$ cat src/rtl/bilinear_interp_pkg.sv
// Shared types and constant helpers for the bilinear interpolator datapath.
// Struct field widths follow the default pixel/weight widths of the top.
package bilinear_interp_pkg;

    localparam int PIX_W  = 8;
    localparam int FRAC_W = 4;

    // Weight value that represents 1.0 for an F-bit fraction.
    function automatic int FRAC_ONE(input int f);
        return 1 << f;
    endfunction

    // Rounding offset for the final >>2F normalisation (half rounds up).
    function automatic int ROUND_HALF(input int f);
        return 1 << (2 * f - 1);
    endfunction

    typedef struct packed {
        logic [PIX_W-1:0] p00;
        logic [PIX_W-1:0] p01;
        logic [PIX_W-1:0] p10;
        logic [PIX_W-1:0] p11;
    } pix_quad_t;

    typedef struct packed {
        logic [FRAC_W-1:0] fx;
        logic [FRAC_W-1:0] fy;
    } frac_pair_t;

endpackage

$ cat src/rtl/bilinear_interp_lerp_stage.sv
// One registered linear blend a*(ONE-w)+b*w with valid pass-through.
// Result is W+F bits wide, which holds the full-scale product exactly.
module lerp_stage
    import bilinear_interp_pkg::*;
#(
    parameter int W = 8,
    parameter int F = 4
) (
    input  logic           clk,
    input  logic           rst,
    input  logic           en,
    input  logic           i_valid,
    input  logic [W-1:0]   i_a,
    input  logic [W-1:0]   i_b,
    input  logic [F-1:0]   i_w,
    output logic           o_valid,
    output logic [W+F-1:0] o_res
);
    localparam int RW = W + F;

    logic [RW-1:0] w_wb;
    logic [RW-1:0] w_wa;
    logic [RW-1:0] w_a;
    logic [RW-1:0] w_b;
    logic [RW-1:0] w_sum;

    logic          r_valid;
    logic [RW-1:0] r_res;

    assign w_wb  = RW'(i_w);
    assign w_wa  = RW'(FRAC_ONE(F)) - w_wb;
    assign w_a   = RW'(i_a);
    assign w_b   = RW'(i_b);
    assign w_sum = w_a * w_wa + w_b * w_wb;

    always_ff @(posedge clk) begin
        if (!rst) begin
            r_valid <= 1'b0;
            r_res   <= '0;
        end else if (en) begin
            r_valid <= i_valid;
            r_res   <= w_sum;
        end
    end

    assign o_valid = r_valid;
    assign o_res   = r_res;

endmodule

$ cat src/rtl/bilinear_interp.sv
// Four-stage bilinear interpolator: input register, horizontal blends,
// vertical blend, then round/background select into the output register.
module bilinear_interp
    import bilinear_interp_pkg::*;
#(
    parameter int DATA_Width = PIX_W,
    parameter int FRAC_Width = FRAC_W,
    parameter int BG_VALUE   = 0
) (
    input  logic                  clk,
    input  logic                  rst,
    input  logic                  en,
    input  logic                  in_valid,
    input  logic                  in_oob,
    input  logic [DATA_Width-1:0] p00,
    input  logic [DATA_Width-1:0] p01,
    input  logic [DATA_Width-1:0] p10,
    input  logic [DATA_Width-1:0] p11,
    input  logic [FRAC_Width-1:0] frac_x,
    input  logic [FRAC_Width-1:0] frac_y,
    output logic                  out_valid,
    output logic [DATA_Width-1:0] out_pixel
);
    localparam int HW   = DATA_Width + FRAC_Width;
    localparam int ACCW = DATA_Width + 2 * FRAC_Width;

    // S1: captured inputs
    pix_quad_t             r_s1_quad;
    frac_pair_t            r_s1_frac;
    logic                  r_s1_valid;
    logic                  r_s1_oob;

    // S2: horizontal blends plus the side-band that must travel with them
    logic [HW-1:0]         w_top;
    logic [HW-1:0]         w_bot;
    logic                  w_top_valid;
    logic                  w_bot_valid;
    logic                  w_s2_valid;
    logic [FRAC_Width-1:0] r_s2_fy;
    logic                  r_s2_oob;

    // S3: vertical blend
    logic [ACCW-1:0]       w_acc;
    logic                  w_s3_valid;
    logic                  r_s3_oob;

    // S4: output
    logic [ACCW-1:0]       w_rnd;
    logic [DATA_Width-1:0] w_pix;
    logic                  r_out_valid;
    logic [DATA_Width-1:0] r_out_pixel;

    always_ff @(posedge clk) begin
        if (!rst) begin
            r_s1_quad  <= '0;
            r_s1_frac  <= '0;
            r_s1_valid <= 1'b0;
            r_s1_oob   <= 1'b0;
        end else if (en) begin
            r_s1_quad  <= {p00, p01, p10, p11};
            r_s1_frac  <= {frac_x, frac_y};
            r_s1_valid <= in_valid;
            r_s1_oob   <= in_oob;
        end
    end

    lerp_stage #(.W(DATA_Width), .F(FRAC_Width)) u_lerp_top (
        .clk     (clk),
        .rst     (rst),
        .en      (en),
        .i_valid (r_s1_valid),
        .i_a     (r_s1_quad.p00),
        .i_b     (r_s1_quad.p01),
        .i_w     (r_s1_frac.fx),
        .o_valid (w_top_valid),
        .o_res   (w_top)
    );

    lerp_stage #(.W(DATA_Width), .F(FRAC_Width)) u_lerp_bot (
        .clk     (clk),
        .rst     (rst),
        .en      (en),
        .i_valid (r_s1_valid),
        .i_a     (r_s1_quad.p10),
        .i_b     (r_s1_quad.p11),
        .i_w     (r_s1_frac.fx),
        .o_valid (w_bot_valid),
        .o_res   (w_bot)
    );

    assign w_s2_valid = w_top_valid & w_bot_valid;

    always_ff @(posedge clk) begin
        if (!rst) begin
            r_s2_fy  <= '0;
            r_s2_oob <= 1'b0;
            r_s3_oob <= 1'b0;
        end else if (en) begin
            r_s2_fy  <= r_s1_frac.fy;
            r_s2_oob <= r_s1_oob;
            r_s3_oob <= r_s2_oob;
        end
    end

    lerp_stage #(.W(HW), .F(FRAC_Width)) u_lerp_vert (
        .clk     (clk),
        .rst     (rst),
        .en      (en),
        .i_valid (w_s2_valid),
        .i_a     (w_top),
        .i_b     (w_bot),
        .i_w     (r_s2_fy),
        .o_valid (w_s3_valid),
        .o_res   (w_acc)
    );

    // Max acc + half still fits ACCW bits, so the shifted result never exceeds the pixel range.
    assign w_rnd = w_acc + ACCW'(ROUND_HALF(FRAC_Width));
    assign w_pix = DATA_Width'(w_rnd >> (2 * FRAC_Width));

    always_ff @(posedge clk) begin
        if (!rst) begin
            r_out_valid <= 1'b0;
            r_out_pixel <= '0;
        end else if (en) begin
            r_out_valid <= w_s3_valid;
            if (w_s3_valid)
                r_out_pixel <= r_s3_oob ? DATA_Width'(BG_VALUE) : w_pix;
        end
    end

    assign out_valid = r_out_valid;
    assign out_pixel = r_out_pixel;

endmodule

$ cat config.mk
export PLATFORM = asap7
export DESIGN_NAME = bilinear_interp
export DESIGN_NICKNAME = d
export VERILOG_FILES = /design/src/rtl/bilinear_interp_pkg.sv /design/src/rtl/bilinear_interp_lerp_stage.sv /design/src/rtl/bilinear_interp.sv
export SDC_FILE = /design/constraint.sdc
export NUM_CORES = 1
export LEC_CHECK = 0
export BUFFER_PORTS_ARGS = -buffer_cell BUFx3_ASAP7_75t_R
export CAP_MARGIN = 20
export CORE_ASPECT_RATIO = 0.5
export CORE_MARGIN = 1
export CORE_UTILIZATION = 60
export CORNER = TC
export CTS_BUF_LIST = BUFx8_ASAP7_75t_R
export DETAILED_ROUTE_END_ITERATION = 10
export PLACE_DENSITY = 0.76
export RECOVER_POWER = 100
export SLEW_MARGIN = 20
export SYNTH_ARGS = -nofsm -noshare
export SYNTH_HDL_FRONTEND = slang
export SYNTH_SLANG_ARGS = --single-unit
$ cat constraint.sdc
# times in ps, capacitances in fF
create_clock -name clk -period 2700 [get_ports clk]
set_clock_uncertainty 5 [all_clocks]
set_input_delay 135 -clock clk [delete_from_list [all_inputs] [get_ports clk]]
set_output_delay 135 -clock clk [all_outputs]
set_load 1 [all_outputs]
Word-level counts from Yosys, hierarchy flattened
Cells that the tools add are included.
- add/subtract/negate cells: 6
- $mul: 6
- multiplexer cells: 1
- reduce and logical (&&, ||, !) cells: 1
- operators by type and width (kind ; count):
    adder 12 bit ; 2
    multiplier 8 x 12 -> 12 bit ; 2
    multiplier 8 x 4 -> 12 bit ; 2
    adder 16 bit ; 1
    adder 16 x 8 -> 16 bit, second input constant ; 1
    multiplier 12 x 16 -> 16 bit ; 1
    multiplier 12 x 4 -> 16 bit ; 1
    subtractor 5 x 4 -> 6 bit, first input constant ; 2
    two-way mux 8 bit ; 1
    AND reduction 2 bit ; 1
- register bits after elaboration: 99
- input bits: 45
- output and inout port bits: 9
- logic and storage cells: 32

Logic depth before layout (Yosys ltp)
Gate-level depths: netlist (run 1).
- word-level depth: 3
- gate-level depth with buffers: 27
- mapped depth without buffers: 24

Hierarchy
Synthesis (run 1) repeated with hierarchy kept, for this count alone.
- cell total of the unflattened synthesis: 1427
- area, all modules: 166.649 um^2
- by module, submodules not included (module ; instances ; cells an instance ; area each (um^2)):
    lerp_stage (u_lerp_bot ...) ; 2 ; 344 ; 38.958
    lerp_stage (u_lerp_vert) ; 1 ; 480 ; 54.165
    bilinear_interp ; 1 ; 259 ; 34.569

Least setup slack after synthesis (run 1)
OpenSTA, ideal clock, no wires.
- kind: reg-to-reg
- from: register r_s1_frac[4] in the netlist's numbering
- to: register u_lerp_bot.r_res[10], in the netlist u_lerp_bot.o_res[10]
- library setup time: 6.8 ps
- arrival: 872.6 ps
- required time: 2688.2 ps
- slack: 1815.6 ps
- stages on the path, launching flop included: 25
- path through: DFFHQNx1 BUFx2 BUFx2 BUFx2 BUFx2 BUFx2 NOR2x1 FAx1 INVx1 FAx1 INVx1 FAx1 FAx1 FAx1 INVx1 FAx1 INVx1 FAx1 FAx1 OA21x2 AO21x1 AO22x1 XNOR2x2 XNOR2x2 OA211x2
- word-level cells in the longest chain between the ends: 3
- ends and longest elaborated chain (item ; RTL line ; RTL):
    start, declared ; bilinear_interp.sv:29 ; frac_pair_t r_s1_frac;
    start signal, assigned ; bilinear_interp.sv:61 ; r_s1_frac <= {frac_x, frac_y};
    subtractor 5 x 4 -> 6 bit ; bilinear_interp_lerp_stage.sv:31 ; assign w_wa = RW'(FRAC_ONE(F)) - w_wb;
    multiplier 8 x 12 -> 12 bit ; bilinear_interp_lerp_stage.sv:34 ; assign w_sum = w_a * w_wa + w_b * w_wb;
    adder 12 bit * ; bilinear_interp_lerp_stage.sv:34 ;
    end signal, assigned ; bilinear_interp_lerp_stage.sv:42 ; r_res <= w_sum;
    end, declared ; bilinear_interp_lerp_stage.sv:28 ; logic [RW-1:0] r_res;
Mark *: on every way between the ends. The rest lies on a longest branch, timed or not.
A chain may end at the register's enable or synchronous reset.

Final worst setup path (run 1)
- from: register r_s1_frac[4] in the netlist's numbering
- to: register u_lerp_top.r_res[11], in the netlist u_lerp_top.o_res[11]
- word-level cells in the longest chain between the ends: 3
- ends and longest elaborated chain (item ; RTL line):
    subtractor 5 x 4 -> 6 bit ; bilinear_interp_lerp_stage.sv:31
    multiplier 8 x 12 -> 12 bit ; bilinear_interp_lerp_stage.sv:34
    adder 12 bit * ; bilinear_interp_lerp_stage.sv:34
    end signal, assigned ; bilinear_interp_lerp_stage.sv:42
    end, declared ; bilinear_interp_lerp_stage.sv:28
Marked as above.

==> results of run 1 <==
==> final timing paths <==
| path | endpoint | depth (start not counted) |
|---|---|---|
| min | out_pixel[7]$_SDFFE_PN0P_ | 2 |
| max reg2reg | u_lerp_top.o_res[11]$_SDFFE_PN0P_ | 22 |
| max | u_lerp_top.o_res[11]$_SDFFE_PN0P_ | 22 |
| min reg2reg | out_pixel[7]$_SDFFE_PN0P_ | 2 |
==> cell usage in the layout, fill, tap and decap left out, types with 9 or more instances in the layout <==
cell type / n
INVx1_ASAP7_75t_R: 257
NOR2x1_ASAP7_75t_R: 175
FAx1_ASAP7_75t_R: 124
NAND2x1_ASAP7_75t_R: 115
XNOR2x2_ASAP7_75t_R: 96
DFFHQNx1_ASAP7_75t_R: 92
OA211x2_ASAP7_75t_R: 89
OR3x1_ASAP7_75t_R: 58
XOR2x2_ASAP7_75t_R: 58
BUFx3_ASAP7_75t_R: 46
AO21x1_ASAP7_75t_R: 45
AND2x2_ASAP7_75t_R: 37
OA21x2_ASAP7_75t_R: 37
MAJx2_ASAP7_75t_R: 36
OR2x2_ASAP7_75t_R: 31
OAI21x1_ASAP7_75t_R: 26
AND3x1_ASAP7_75t_R: 25
OR4x1_ASAP7_75t_R: 21
AOI21x1_ASAP7_75t_R: 18
AO32x1_ASAP7_75t_R: 17
BUFx2_ASAP7_75t_R: 14
AND4x1_ASAP7_75t_R: 11
OAI22x1_ASAP7_75t_R: 10
BUFx8_ASAP7_75t_R: 9
==> per-stage QoR <==
step	power [mW]	instances	hold slack [ps]	instance area (µm²)
3_3_place_gp	0.188	1562	64.0	175
4_1_cts	0.219	1578	64.2	178
3_5_place_dp	0.190	1562	63.8	175
6_report	0.219	1578	64.8	177
5_1_grt	0.227	1578	65.6	177
2_1_floorplan	0.180	1526	62.2	175
==> cells by family after synthesis <==
family / count (synthesis) / share of synthesized area (%)
xor gates and xnor gates: 154 / 14.1
and+or+nand+nor: 480 / 24.6
DFF: 92 / 15.3
AOI/OAI and AO/OA: 270 / 17.7
buffers and inverters: 370 / 11.2
adders and majority gates: 160 / 17.1
==> tightest hold or removal path, stage by stage (launching register included) <==
cell and delay [ps]:
DFFHQNx1_ASAP7_75t_R 55, OAI22x1_ASAP7_75t_R 11, AND2x2_ASAP7_75t_R 18
==> per-layer routing <==
layer,track usage [%],routed length [µm],vias to the layer above
M1,-,-,4511
M2,25.3,1150,6753
M3,23.6,1680,670
M4,2.81,307,105
M5,2.13,86,2
M6,0,0,2
M7,0.189,6,-
==> cell type report <==
cell class,instances,area share [%]
Clock inverter,7,0.756
Sequential cell,92,15.1
Timing Repair Buffer,60,2.84
Tap cell,88,1.45
Clock buffer,9,0.888
Inverter,258,6.37
Multi-Input combinational cell,1064,72.6
==> sequential cells by signal, summed over array words and instances, names as in the netlist, 4 cells and up <==
signal	count
r_s2_fy	4
u_lerp_bot.o_res	12
u_lerp_top.o_res	12
u_lerp_vert.o_res	9
out_pixel	8
r_s1_frac	8
r_s1_quad	32
==> report_power, final <==
group	total [mW]	internal, mW	leakage (nW)	switching, mW
clock	0.0299	0.0130	3.00	0.0169
combinational	0.132	0.0642	125	0.0677
sequential	0.0568	0.0462	20.8	0.0105
==> results.md, run 1 <==
Worst setup path:
- The critical path contains buffers and inverters numbering 4 combined.
- Walking the worst path, the cells encountered are INVx1, NAND2x1, AND2x2, NOR2x1, XNOR2x2, XOR2x2, XOR2x2, FAx1, INVx1, FAx1, INVx1, FAx1, INVx1, FAx1, OA21x2, OA21x2, OA22x2, MAJx2, MAJx2, AO21x1, AND4x1, AOI211x1.
- The critical path's slowest cell is DFFHQNx1_ASAP7_75t_R.
- STA classifies the critical path startpoint as a flip-flop.
- The data required time of the critical path is 2734 ps.
- The worst setup path is captured at a flip-flop.
- The reg-to-reg setup timing slack is 1495 ps.
- The most critical setup path has its startpoint at r_s1_frac[4]$_SDFFE_PN0P_.
- The largest single stage delay on the critical path is 221 ps.
- The startpoint identified for the worst register-to-register timing path is r_s1_frac[4]$_SDFFE_PN0P_.
- Along the worst path, the maximum fanout reaches 47.
- The arrival time at the worst endpoint is 1239 ps.
- The critical path is of the reg2reg type.
- The family with the most delay on the worst path is adder cells.

Synth:
- Dividing the synthesized area by the synthesized cell count gives 0.115 µm².
- Counting flops and latches in the post-synthesis netlist gives 92.
- The count of different cell masters after synthesis is 39.
- The largest area contributor in the synthesized netlist is DFFHQNx1_ASAP7_75t_R.
- The share of the Yosys chip area taken by registers is 15.3%.
- Counting every instance in the synthesized netlist gives 1526.
- The most used flip-flop cell after synthesis is DFFHQNx1_ASAP7_75t_R.
- Counting instances in the post-synthesis netlist gives the leading cell types as INVx1_ASAP7_75t_R, NOR2x1_ASAP7_75t_R, FAx1_ASAP7_75t_R, NAND2x1_ASAP7_75t_R, BUFx2_ASAP7_75t_R.
- For this run, the number of Yosys warnings is 1.
- Summed over its instances, the top area cell type makes up 15.3% of the synthesized netlist area.
- After synthesis the cells add up to 175 µm².
- Counting flops with an async set or reset pin after synthesis yields a share of 0%.
- The net count after synthesis is 1695.
- Ranked by total cell area, the synthesized netlist is headed by DFFHQNx1_ASAP7_75t_R, FAx1_ASAP7_75t_R, XNOR2x2_ASAP7_75t_R.
- Yosys instantiated no cell more often than INVx1_ASAP7_75t_R.

Flow run:
- Max-cap violations in this run came to 0.

STA:
- At the pin with the least slew margin, the transition time is 442 ps.
- The post-route worst setup slack is 1495 ps.
- The relative max-transition margin is -38.0%.
- Setup repair after global routing left no endpoint under its margin.
- The maximum frequency from static timing analysis is 0.830 GHz.
- The total count of max-transition violations in the final report is 130.
- The final hold violation count was 0.
- The final worst-path cycle share is 44.6%.
- The number of setup violations in the final report is 0.
- Adding up every negative setup slack in the final design gives 0 ps.
- The worst path needs 1205 ps of the cycle, external delays included.

Route:
- The initial DRC count is 259.
- The routed layout has 12.0k vias.
- The final layout contains routed wiring with a total length of 3230 µm.
- The pre-antenna-repair detailed-routing pass consisted of 4 iterations.
- The count of nets left with antenna violations after detail routing is 0.
- The mean number of vias per cell is 7.63.
- The detailed-route wire length per cell is 2.05 µm.
- In the routed design, unresolved DRC markers number 0.

Clocking:
- The buffer depth of the longest clock path is 2.
- The root buffer cell chosen for the clock tree is BUFx8_ASAP7_75t_R.
- Clock-pin slew was measured on the worst setup and hold paths at 21 ps.
- TritonCTS built the clock tree.
- The number of clock sinks is 92.
- After clock tree synthesis, the setup repair step added 0 buffers.
- The post-cts hold buffer count is 0.
- The number of buffers inserted during clock tree synthesis is 9.
- The H-tree was split into 3 levels.
- The post-CTS resize count is 0.
- At the later pin of the worst-skew pair, clock insertion delay measures 60 ps.

Global route:
- The number of global-route vias before repair is 11.5k.
- Across every metal layer, demand over resource in global routing totals 11.2%.
- The total grt overflow is 0.
- The first global-routing pass estimated 5410 µm of wire.
- The maximum number of pins on one net before global-route repair is 90.

Cells and area:
- The area taken by multi-input logic gates is 129 µm².
- The final net count is 1654.
- The filler cells instantiated in the layout total 1499.
- The area growth from synthesis to final layout is 1.23%.
- The antenna cell count is 0.
- Measured on the finished design, the core utilization comes to 61.9%.
- The sequential cells in the finished layout cover a total of 26.8 µm².
- The post-route netlist has 31.9% of its cells at a drive strength greater than 1.

Min path:
- The worst hold path begins at out_pixel[7]$_SDFFE_PN0P_.
- The type of the tightest min-delay check is reg2reg.

Status:
- The run finished, with violations left.
- The checks that failed: slew limit.

Die:
- In this run the count of I/O pins placed on the die edge is 54.
- The initial cell density of the core is 61.1%.
- The die covers 369 µm².
- The die is 14.1 µm tall.
- The core region is 287 µm².
- The die is 26.2 µm wide.
- The standard-cell row count is 44.

Placement:
- Timing analysis after detailed placement gives a worst setup slack of 1651 ps.
- Summed over all nets, the half-perimeter wirelength after detailed placement is 2550 µm.
- At the end of routability-driven placement, the weighted congestion stood at 0.584.
- The number of port buffers is 53.

Power:
- The worst-case vdd ir drop is 408 µV.
- The static power due to leakage is 149 nW.
- For this design the ratio of total power to cell area is 1230 mW/mm².
No activity file was read; power rests on OpenSTA's default activity.
==> run 2: changes to the inputs <==
CORE_UTILIZATION = 58   (was 60)
PLACE_DENSITY = 0.77   (was 0.76)
clock period = 1040 ps   (was 2700 ps; I/O delays follow)
==> run 2 against run 1 <==
  * The run ends with capacitance limit, slew limit unresolved
  * Critical endpoint is now u_lerp_bot.o_res[10]$_SDFFE_PN0P_
  * Routed wire length is 1.9% lower
  * Critical path type unchanged
  * Highest routed layer is now M6
  * Register-to-register slack worse by 1400 ps
  * Worst hold slack worse by 49 ps
  * Non-clock buffer count is 5 higher
  * Clock power grew to 2.6 times the previous value
  * Critical path depth is 1 lower
==> results.md, run 2 (same netlist as run 1, synthesis figures left out) <==
Status:
- The run finished, with violations left.
- The checks that failed: capacitance limit, slew limit.

STA:
- The final hold violation count came to 0 (unchanged).
- The number of setup violations in the final report is 0 (unchanged).
- The relative max-transition margin is -70.6% (-33 points).
- The final worst-path cycle share came to 91.3% (+47 points).
- The transition time at the pin with the least slew margin came to 546 ps (+104 ps).
- The post-layout minimum cycle time is 950 ps (-255 ps).
- The total count of max-transition violations in the final report is 124 (-4.6%).
- The maximum frequency from static timing analysis is 1.05 GHz (+27%).
- The total negative slack for setup checks is 0 ps (unchanged).
- Setup repair after global routing left no endpoint under its margin.

Die:
- The height of the chip is 14.3 µm (+1.5%).
- The initial cell density of the core is 58.8% (-2.3 points).
- The total core area is 298 µm² (+3.9%).
- The standard-cell row count was 45 (+2.3%).
- The die width is 26.6 µm (+1.6%).
- The number of top-level design ports is 54 (unchanged).
- The die area is 380 µm² (+3.1%).

Cells and area:
- The number of non-filler instances in the completed layout is 1585 (+0.44%).
- The library cell used most frequently in the layout, excluding fill and tap cells, is INVx1_ASAP7_75t_R.
- In the layout the commonest cells are INVx1_ASAP7_75t_R, NOR2x1_ASAP7_75t_R, FAx1_ASAP7_75t_R, NAND2x1_ASAP7_75t_R, XNOR2x2_ASAP7_75t_R.
- r_s1_quad holds more flip-flops than any other register.
- The number of fill cells in the layout is 1543 (+2.9%).
- The share of final-layout standard cells stronger than drive strength 1 came to 32.2% (+0.29 points).
- The antenna cell count is 0 (unchanged).
- The flip-flop count of the largest register, all copies and words added is 32 (unchanged).
- The area growth from synthesis to layout is 1.52%.
- The final net count is 1659 (+0.30%).
- The post-route cell area was 178 µm² (+0.29%).

Route:
- The detailed-route wire length per cell is 2.00 µm (-2.4%).
- The total routed wirelength is 3170 µm (-1.9%).
- The number of detailed-routing iterations run before antenna repair was 4 (unchanged).
- The number of vias in the routed layout is 12.0k (-0.52%).
- The residual DRC count is 0 (unchanged).
- The count of nets left with antenna violations after detail routing is 0 (unchanged).
- The initial DRC count is 345 (+33%).
- The mean number of vias per cell is 7.56 (-0.96%).

Worst setup path:
- The cell count of the worst reg-to-reg path is 21 (-4.5%).
- The sort of element at the end of the critical path is a flip-flop.
- The critical path's slowest cell is DFFHQNx1_ASAP7_75t_R.
- The worst stage delay on the critical path is 154 ps (-68 ps).
- The capture instance of the worst register-to-register path is u_lerp_bot.o_res[10]$_SDFFE_PN0P_.
- The cell family contributing the most delay on the critical path is adder cells.
- The reg-to-reg setup timing slack is 90 ps (-1405 ps).
- The number of buffer and inverter stages on the critical path came to 4 (unchanged).
- The data required time of the critical path is 1087 ps (-1647 ps).
- The worst register-to-register path begins at r_s1_frac[4]$_SDFFE_PN0P_.
- The worst setup path is launched from a flip-flop.
- The arrival time at the worst endpoint came to 997 ps (-242 ps).
- The startpoint-to-endpoint class of the critical path is reg2reg.
- The most prevalent standard cell on the critical path is FAx1_ASAP7_75t_R.
- The largest fanout on the critical path is 28 (-40%).
- The critical path goes through INVx1, NAND2x1, AND2x2, NOR2x1, XNOR2x2, XOR2x2, XOR2x2, FAx1, INVx1, FAx1, INVx1, FAx1, INVx1, FAx1, FAx1, OA21x2, AO21x1, AO22x1, XNOR2x2, XNOR2x2, OA211x2.

Clocking:
- The clock tree from TritonCTS is done.
- The root buffer cell is BUFx8_ASAP7_75t_R.
- The number of buffers inserted during clock tree synthesis came to 9 (unchanged).
- The clock edge transition at the registers on the reported setup and hold paths is 20 ps (about the same).
- The number of H-tree levels is 3 (unchanged).
- The clock insertion delay at the later pin of the skew report came to 60 ps (about the same).
- The post-CTS resize count is 0 (unchanged).
- The buffer depth of the longest clock path was 2 (unchanged).
- The post-CTS setup buffer count was 0 (unchanged).
- The post-cts hold buffer count is 0 (unchanged).
- The number of clock sinks is 92 (unchanged).

Power:
- The worst-case vdd ir drop came to 1070 µV (+160%).
- The switching power of the nets came to 0.246 mW (+160%).
- The share of power burned in combinational logic came to 60.4% (about the same).
- The switching share of power came to 43.4% (-0.087 points).
- The static power due to leakage was 149 nW (+0.47%).
- The power share of the clock group was 13.6% (about the same).
- The relative contribution of sequential cells to total power is 26.0% (about the same).
- The overall power after layout is 0.567 mW (+160%).
- The internal power contribution came to 0.321 mW (+160%).
- The total power density per cell area came to 3190 mW/mm² (+160%).

Global route:
- The first-pass GRT wire length came to 5310 µm (-1.7%).
- The total routing usage reported by global routing came to 10.5% (-0.71 points).
- The number of global-route vias before repair came to 11.3k (-1.9%).
- The total grt overflow is 0 (unchanged).
- The maximum number of pins on one net before global-route repair was 124 (+38%).

Placement:
- The placement-stage cell area is 175 µm² (+0.35%).
- The placer congestion estimate came to 0.588 (+0.63%).
- The number of port buffers is 53 (unchanged).
- The detailed placer's ending HPWL came to 2540 µm (-0.49%).
- The total placed cells including tap cells is 1569 (+0.45%).

Flow run:
- The total of max-cap violations is 1 (+1).

Min path:
- The worst hold path begins at p11[5].
- The cell depth of the worst hold path was 2 (unchanged).
- The destination of the worst hold path is r_s1_quad[5]$_SDFFE_PN0P_.
- The path class of the tightest hold or removal check is in2reg.
run 2: worst max path at each step:
stage,start,end,slack (ps),cells past startpoint
CTS,r_s2_fy[0]$_SDFFE_PN0P_,u_lerp_vert.o_res[13]$_SDFFE_PN0P_,130,22
global placement,r_s2_fy[0]$_SDFFE_PN0P_,u_lerp_vert.o_res[15]$_SDFFE_PN0P_,154,23
global route,r_s1_frac[4]$_SDFFE_PN0P_,u_lerp_bot.o_res[10]$_SDFFE_PN0P_,53,23
detailed placement,r_s2_fy[0]$_SDFFE_PN0P_,u_lerp_vert.o_res[15]$_SDFFE_PN0P_,132,22
floorplan,r_s1_frac[4]$_SDFFE_PN0P_,u_lerp_bot.o_res[10]$_SDFFE_PN0P_,156,24
finish,r_s1_frac[4]$_SDFFE_PN0P_,u_lerp_bot.o_res[10]$_SDFFE_PN0P_,90,21
run 2: area by class of cell:
cell class,count,area (µm²),area share [%]
Inverter,258,11.3,6.37
Timing Repair Buffer,65,5.51,3.10
Sequential cell,92,26.8,15.1
Clock buffer,9,1.57,0.885
Tap cell,90,2.62,1.48
Clock inverter,7,1.30,0.729
Multi-Input combinational cell,1064,129,72.4
run 2: worst reg2reg max path, stage by stage, from the launching register on:
cell	delay, ps
DFFHQNx1_ASAP7_75t_R	154
INVx1_ASAP7_75t_R	39
NAND2x1_ASAP7_75t_R	53
AND2x2_ASAP7_75t_R	52
NOR2x1_ASAP7_75t_R	29
XNOR2x2_ASAP7_75t_R	36
XOR2x2_ASAP7_75t_R	30
XOR2x2_ASAP7_75t_R	38
FAx1_ASAP7_75t_R	37
INVx1_ASAP7_75t_R	21
FAx1_ASAP7_75t_R	70
INVx1_ASAP7_75t_R	20
FAx1_ASAP7_75t_R	63
INVx1_ASAP7_75t_R	20
FAx1_ASAP7_75t_R	54
FAx1_ASAP7_75t_R	49
OA21x2_ASAP7_75t_R	31
AO21x1_ASAP7_75t_R	21
AO22x1_ASAP7_75t_R	28
XNOR2x2_ASAP7_75t_R	30
XNOR2x2_ASAP7_75t_R	34
OA211x2_ASAP7_75t_R	30
run 2: power by group through the flow:
stage                     Sequential (mW)  Combinational (mW)  Clock (mW)
after global routing                0.149               0.359      0.0813
after floorplan                     0.132               0.336           0
after CTS                           0.147               0.342      0.0785
after global placement              0.151               0.335           0
final                               0.147               0.342      0.0773
after detailed placement            0.151               0.341           0
run 2: per-layer routing:
metal / GRT usage [%] / vias to the layer above / wire (µm)
M7: 0 / - / 0
M6: 0 / 0 / 1
M5: 1.82 / 2 / 60
M4: 2.54 / 81 / 318
M3: 22.2 / 694 / 1660
M2: 23.9 / 6681 / 1130
M1: - / 4522 / -
run 2: metrics by stage:
| stage | setup WS (ps) | hold slack [ps] | util, % |
|---|---|---|---|
| after floorplan | 156 | 62.2 | - |
| after global placement | 154 | 64.2 | 58.9 |
| after detailed placement | 132 | 64.5 | 58.9 |
| after CTS | 130 | 11.5 | 59.8 |
| after global routing | 52.7 | 11.8 | 59.7 |
| final | 90.2 | 15.3 | 59.7 |
==> run 3: changes to the inputs <==
CAP_MARGIN = unset   (was 20)
REMOVE_ABC_BUFFERS = 1   (was unset)
==> run 3 against run 2 <==
  * The run still ends with capacitance limit, slew limit unresolved
  * Design area fell by 0.40%
  * Global-route usage fell by 0.33 points
  * Routed wire length fell by 2.6%
  * Critical path depth rose by 2
  * Via count fell by 1.2%
  * Non-clock buffer count rose by 1
  * Critical path type unchanged
  * Clock-buffer cell count rose by 1
  * First-iteration DRC count rose by 1.4%
  * Worst setup slack improved by 3.2 ps
==> results.md, run 3 (same netlist as run 1, synthesis figures left out) <==
Clocking:
- The number of clock sinks was 92 (unchanged).
- The clock tree from TritonCTS is done.
- The post-CTS resize count came to 0 (unchanged).
- The clock edge transition at the registers on the reported setup and hold paths is 18 ps (-2 ps).
- The post-CTS setup buffer count is 0 (unchanged).
- The number of buffers inserted during clock tree synthesis came to 9 (unchanged).
- The root buffer cell is BUFx8_ASAP7_75t_R.
- The number of H-tree levels is 3 (unchanged).
- The clock insertion delay at the later pin of the skew report is 58 ps (-2 ps).
- The buffer depth of the longest clock path came to 2 (unchanged).
- The post-cts hold buffer count is 0 (unchanged).

Worst setup path:
- The worst stage delay on the critical path is 101 ps (-52 ps).
- The critical path's slowest cell is DFFHQNx1_ASAP7_75t_R.
- The startpoint of the worst-slack reg-to-reg timing path is r_s1_frac[5]$_SDFFE_PN0P_.
- The endpoint identified for the worst register-to-register timing path is u_lerp_bot.o_res[10]$_SDFFE_PN0P_.
- The arrival time at the worst endpoint is 993 ps (-4 ps).
- The largest fanout on the critical path is 11 (-61%).
- The signal on the critical path passes through INVx1, NAND2x1, AND2x2, NOR2x1, XNOR2x2, XOR2x2, XOR2x2, FAx1, XOR2x2, FAx1, INVx1, FAx1, INVx1, FAx1, INVx1, FAx1, FAx1, OA21x2, AO21x1, AO22x1, XNOR2x2, XNOR2x2, OA211x2.
- The sort of element at the end of the critical path is a flip-flop.
- The cell that appears most often on the critical path is FAx1_ASAP7_75t_R.
- The reg-to-reg setup timing slack is 93 ps (+3 ps).
- The cell count of the worst reg-to-reg path came to 23 (+9.5%).
- STA classifies the critical path startpoint as a flip-flop.
- The critical path is of the reg2reg type.
- The data required time of the critical path is 1087 ps (about the same).

Route:
- The total routed wirelength is 3090 µm (-2.6%).
- The number of vias in the routed layout is 11.8k (-1.2%).
- The detailed-route wire length per cell is 1.95 µm (-2.6%).
- The number of detailed-routing iterations run before antenna repair is 6 (+2).
- The residual DRC count is 0 (unchanged).
- The count of nets left with antenna violations after detail routing is 0 (unchanged).
- The initial DRC count is 350 (+1.4%).
- The mean number of vias per cell is 7.46 (-1.2%).

Placement:
- The number of port buffers is 53 (unchanged).
- The placer congestion estimate came to 0.580 (-1.3%).
- The detailed placer's ending HPWL is 2460 µm (-3.1%).

STA:
- Setup repair after global routing left no endpoint under its margin.
- The post-layout minimum cycle time is 947 ps (-3.15 ps).
- The number of setup violations in the final report is 0 (unchanged).
- The maximum frequency from static timing analysis is 1.06 GHz (+0.33%).
- The final hold violation count is 0 (unchanged).
- The total count of max-transition violations in the final report is 70 (-44%).
- The final worst-path cycle share is 91.0% (-0.30 points).
- The transition time at the pin with the least slew margin is 591 ps (+45.2 ps).
- The worst hold-check slack was 17.8 ps (+2.50 ps).
- The relative max-transition margin is -84.7% (-14 points).
- The total negative slack for setup checks is 0 ps (unchanged).

Global route:
- The maximum number of pins on one net before global-route repair is 91 (-27%).
- The first-pass GRT wire length came to 5180 µm (-2.5%).
- The total routing usage reported by global routing came to 10.1% (-0.33 points).
- The number of global-route vias before repair came to 11.2k (-0.93%).
- The total grt overflow is 0 (unchanged).

Power:
- The worst-case vdd ir drop came to 1110 µV (+3.3%).
- The static power due to leakage is 149 nW (about the same).
- The total power density per cell area is 3160 mW/mm² (-0.89%).
- The overall power after layout is 0.560 mW (-1.3%).

Cells and area:
- In the layout the commonest cells are INVx1_ASAP7_75t_R, NOR2x1_ASAP7_75t_R, FAx1_ASAP7_75t_R, NAND2x1_ASAP7_75t_R, XNOR2x2_ASAP7_75t_R.
- The area taken by flip-flops and latches is 26.8 µm² (unchanged).
- The register with the most flip-flops in the final layout is r_s1_quad.
- The antenna cell count is 0 (unchanged).
- The area growth from synthesis to final layout is 1.11%.
- The area taken by multi-input logic gates came to 129 µm² (unchanged).
- The final net count came to 1660 (+0.060%).
- The most common library cell in the layout ignoring fill and taps is INVx1_ASAP7_75t_R.
- The final standard cell utilization of the core was 59.5% (-0.24 points).
- The number of fill cells in the layout is 1535 (-0.52%).
- The share of final-layout standard cells stronger than drive strength 1 is 31.9% (-0.29 points).
- The flip-flop count of the largest register, all copies and words added came to 32 (unchanged).

Min path:
- The type of the tightest min-delay check is in2reg.
- For hold timing, the worst endpoint is r_s1_quad[12]$_SDFFE_PN0P_.
- The startpoint identified for the worst hold timing path is p10[4].
- The cell depth of the worst hold path is 2 (unchanged).

Die:
- The die width is 26.6 µm (unchanged).
- The total core area came to 298 µm² (unchanged).
- The height of the chip is 14.3 µm (unchanged).
- The standard-cell row count is 45 (unchanged).
- The number of top-level design ports is 54 (unchanged).
- The initial cell density of the core is 58.8% (unchanged).
- The die area is 380 µm² (unchanged).

Status:
- The flow ran to the end, but the final reports show violations.
- The final reports fail on capacitance limit, slew limit.

Flow run:
- The total of max-cap violations is 1 (unchanged).
==> run 3: cell type report <==
class | instances | area share [%]
Sequential cell | 92 | 15.1
Tap cell | 90 | 1.48
Clock buffer | 10 | 0.987
Clock inverter | 6 | 0.181
Timing Repair Buffer | 66 | 3.18
Multi-Input combinational cell | 1064 | 72.7
Inverter | 258 | 6.38
==> run 3: report_power, final <==
part           switching, mW  total [mW]  leakage (nW)  internal, mW
Sequential            0.0264       0.147          20.8         0.120
Combinational          0.175       0.342           126         0.167
Clock                 0.0373      0.0714          2.64        0.0340
Total                  0.238       0.560           149         0.321
==> run 3: metal layers <==
metal  vias to the layer above  global-route usage [%]  wire (µm)  share of wire [%]
M1                        4523                       -          -                  -
M2                        6670                    24.0       1170                 38
M3                         590                    21.0       1590                 52
M4                          56                    2.23        279                9.0
M5                           0                    1.58         44                1.4
M6                           0                       0          0                  0
M7                           -                       0          0                  0
==> run 3: worst max-delay path by stage <==
stage / from / end / depth (start not counted)
floorplan: r_s1_frac[4]$_SDFFE_PN0P_ / u_lerp_bot.o_res[10]$_SDFFE_PN0P_ / 23
global placement: r_s2_fy[0]$_SDFFE_PN0P_ / u_lerp_vert.o_res[15]$_SDFFE_PN0P_ / 22
detailed placement: r_s2_fy[0]$_SDFFE_PN0P_ / u_lerp_vert.o_res[15]$_SDFFE_PN0P_ / 22
CTS: r_s1_frac[5]$_SDFFE_PN0P_ / u_lerp_bot.o_res[10]$_SDFFE_PN0P_ / 23
global route: r_s1_frac[5]$_SDFFE_PN0P_ / u_lerp_bot.o_res[10]$_SDFFE_PN0P_ / 21
finish: r_s1_frac[5]$_SDFFE_PN0P_ / u_lerp_bot.o_res[10]$_SDFFE_PN0P_ / 23
==> run 3: through the flow <==
step | cell area, µm² | setup slack, ps | std cells
floorplan | 167 | -8.76 | 1414
global placement | 175 | 126 | 1570
detailed placement | 175 | 104 | 1570
CTS | 177 | 102 | 1586
global route | 177 | 61.5 | 1586
finish | 177 | 93.3 | 1586
==> run 3: critical path: cells and delay by family, from the launching register on <==
kind / cells / cell delay [ps]
buf+inv: 4 / 121
xor+xnor: 6 / 211
fa+ha+maj: 6 / 236
simple gates: 3 / 151
compound gates: 4 / 109
flops: 1 / 101
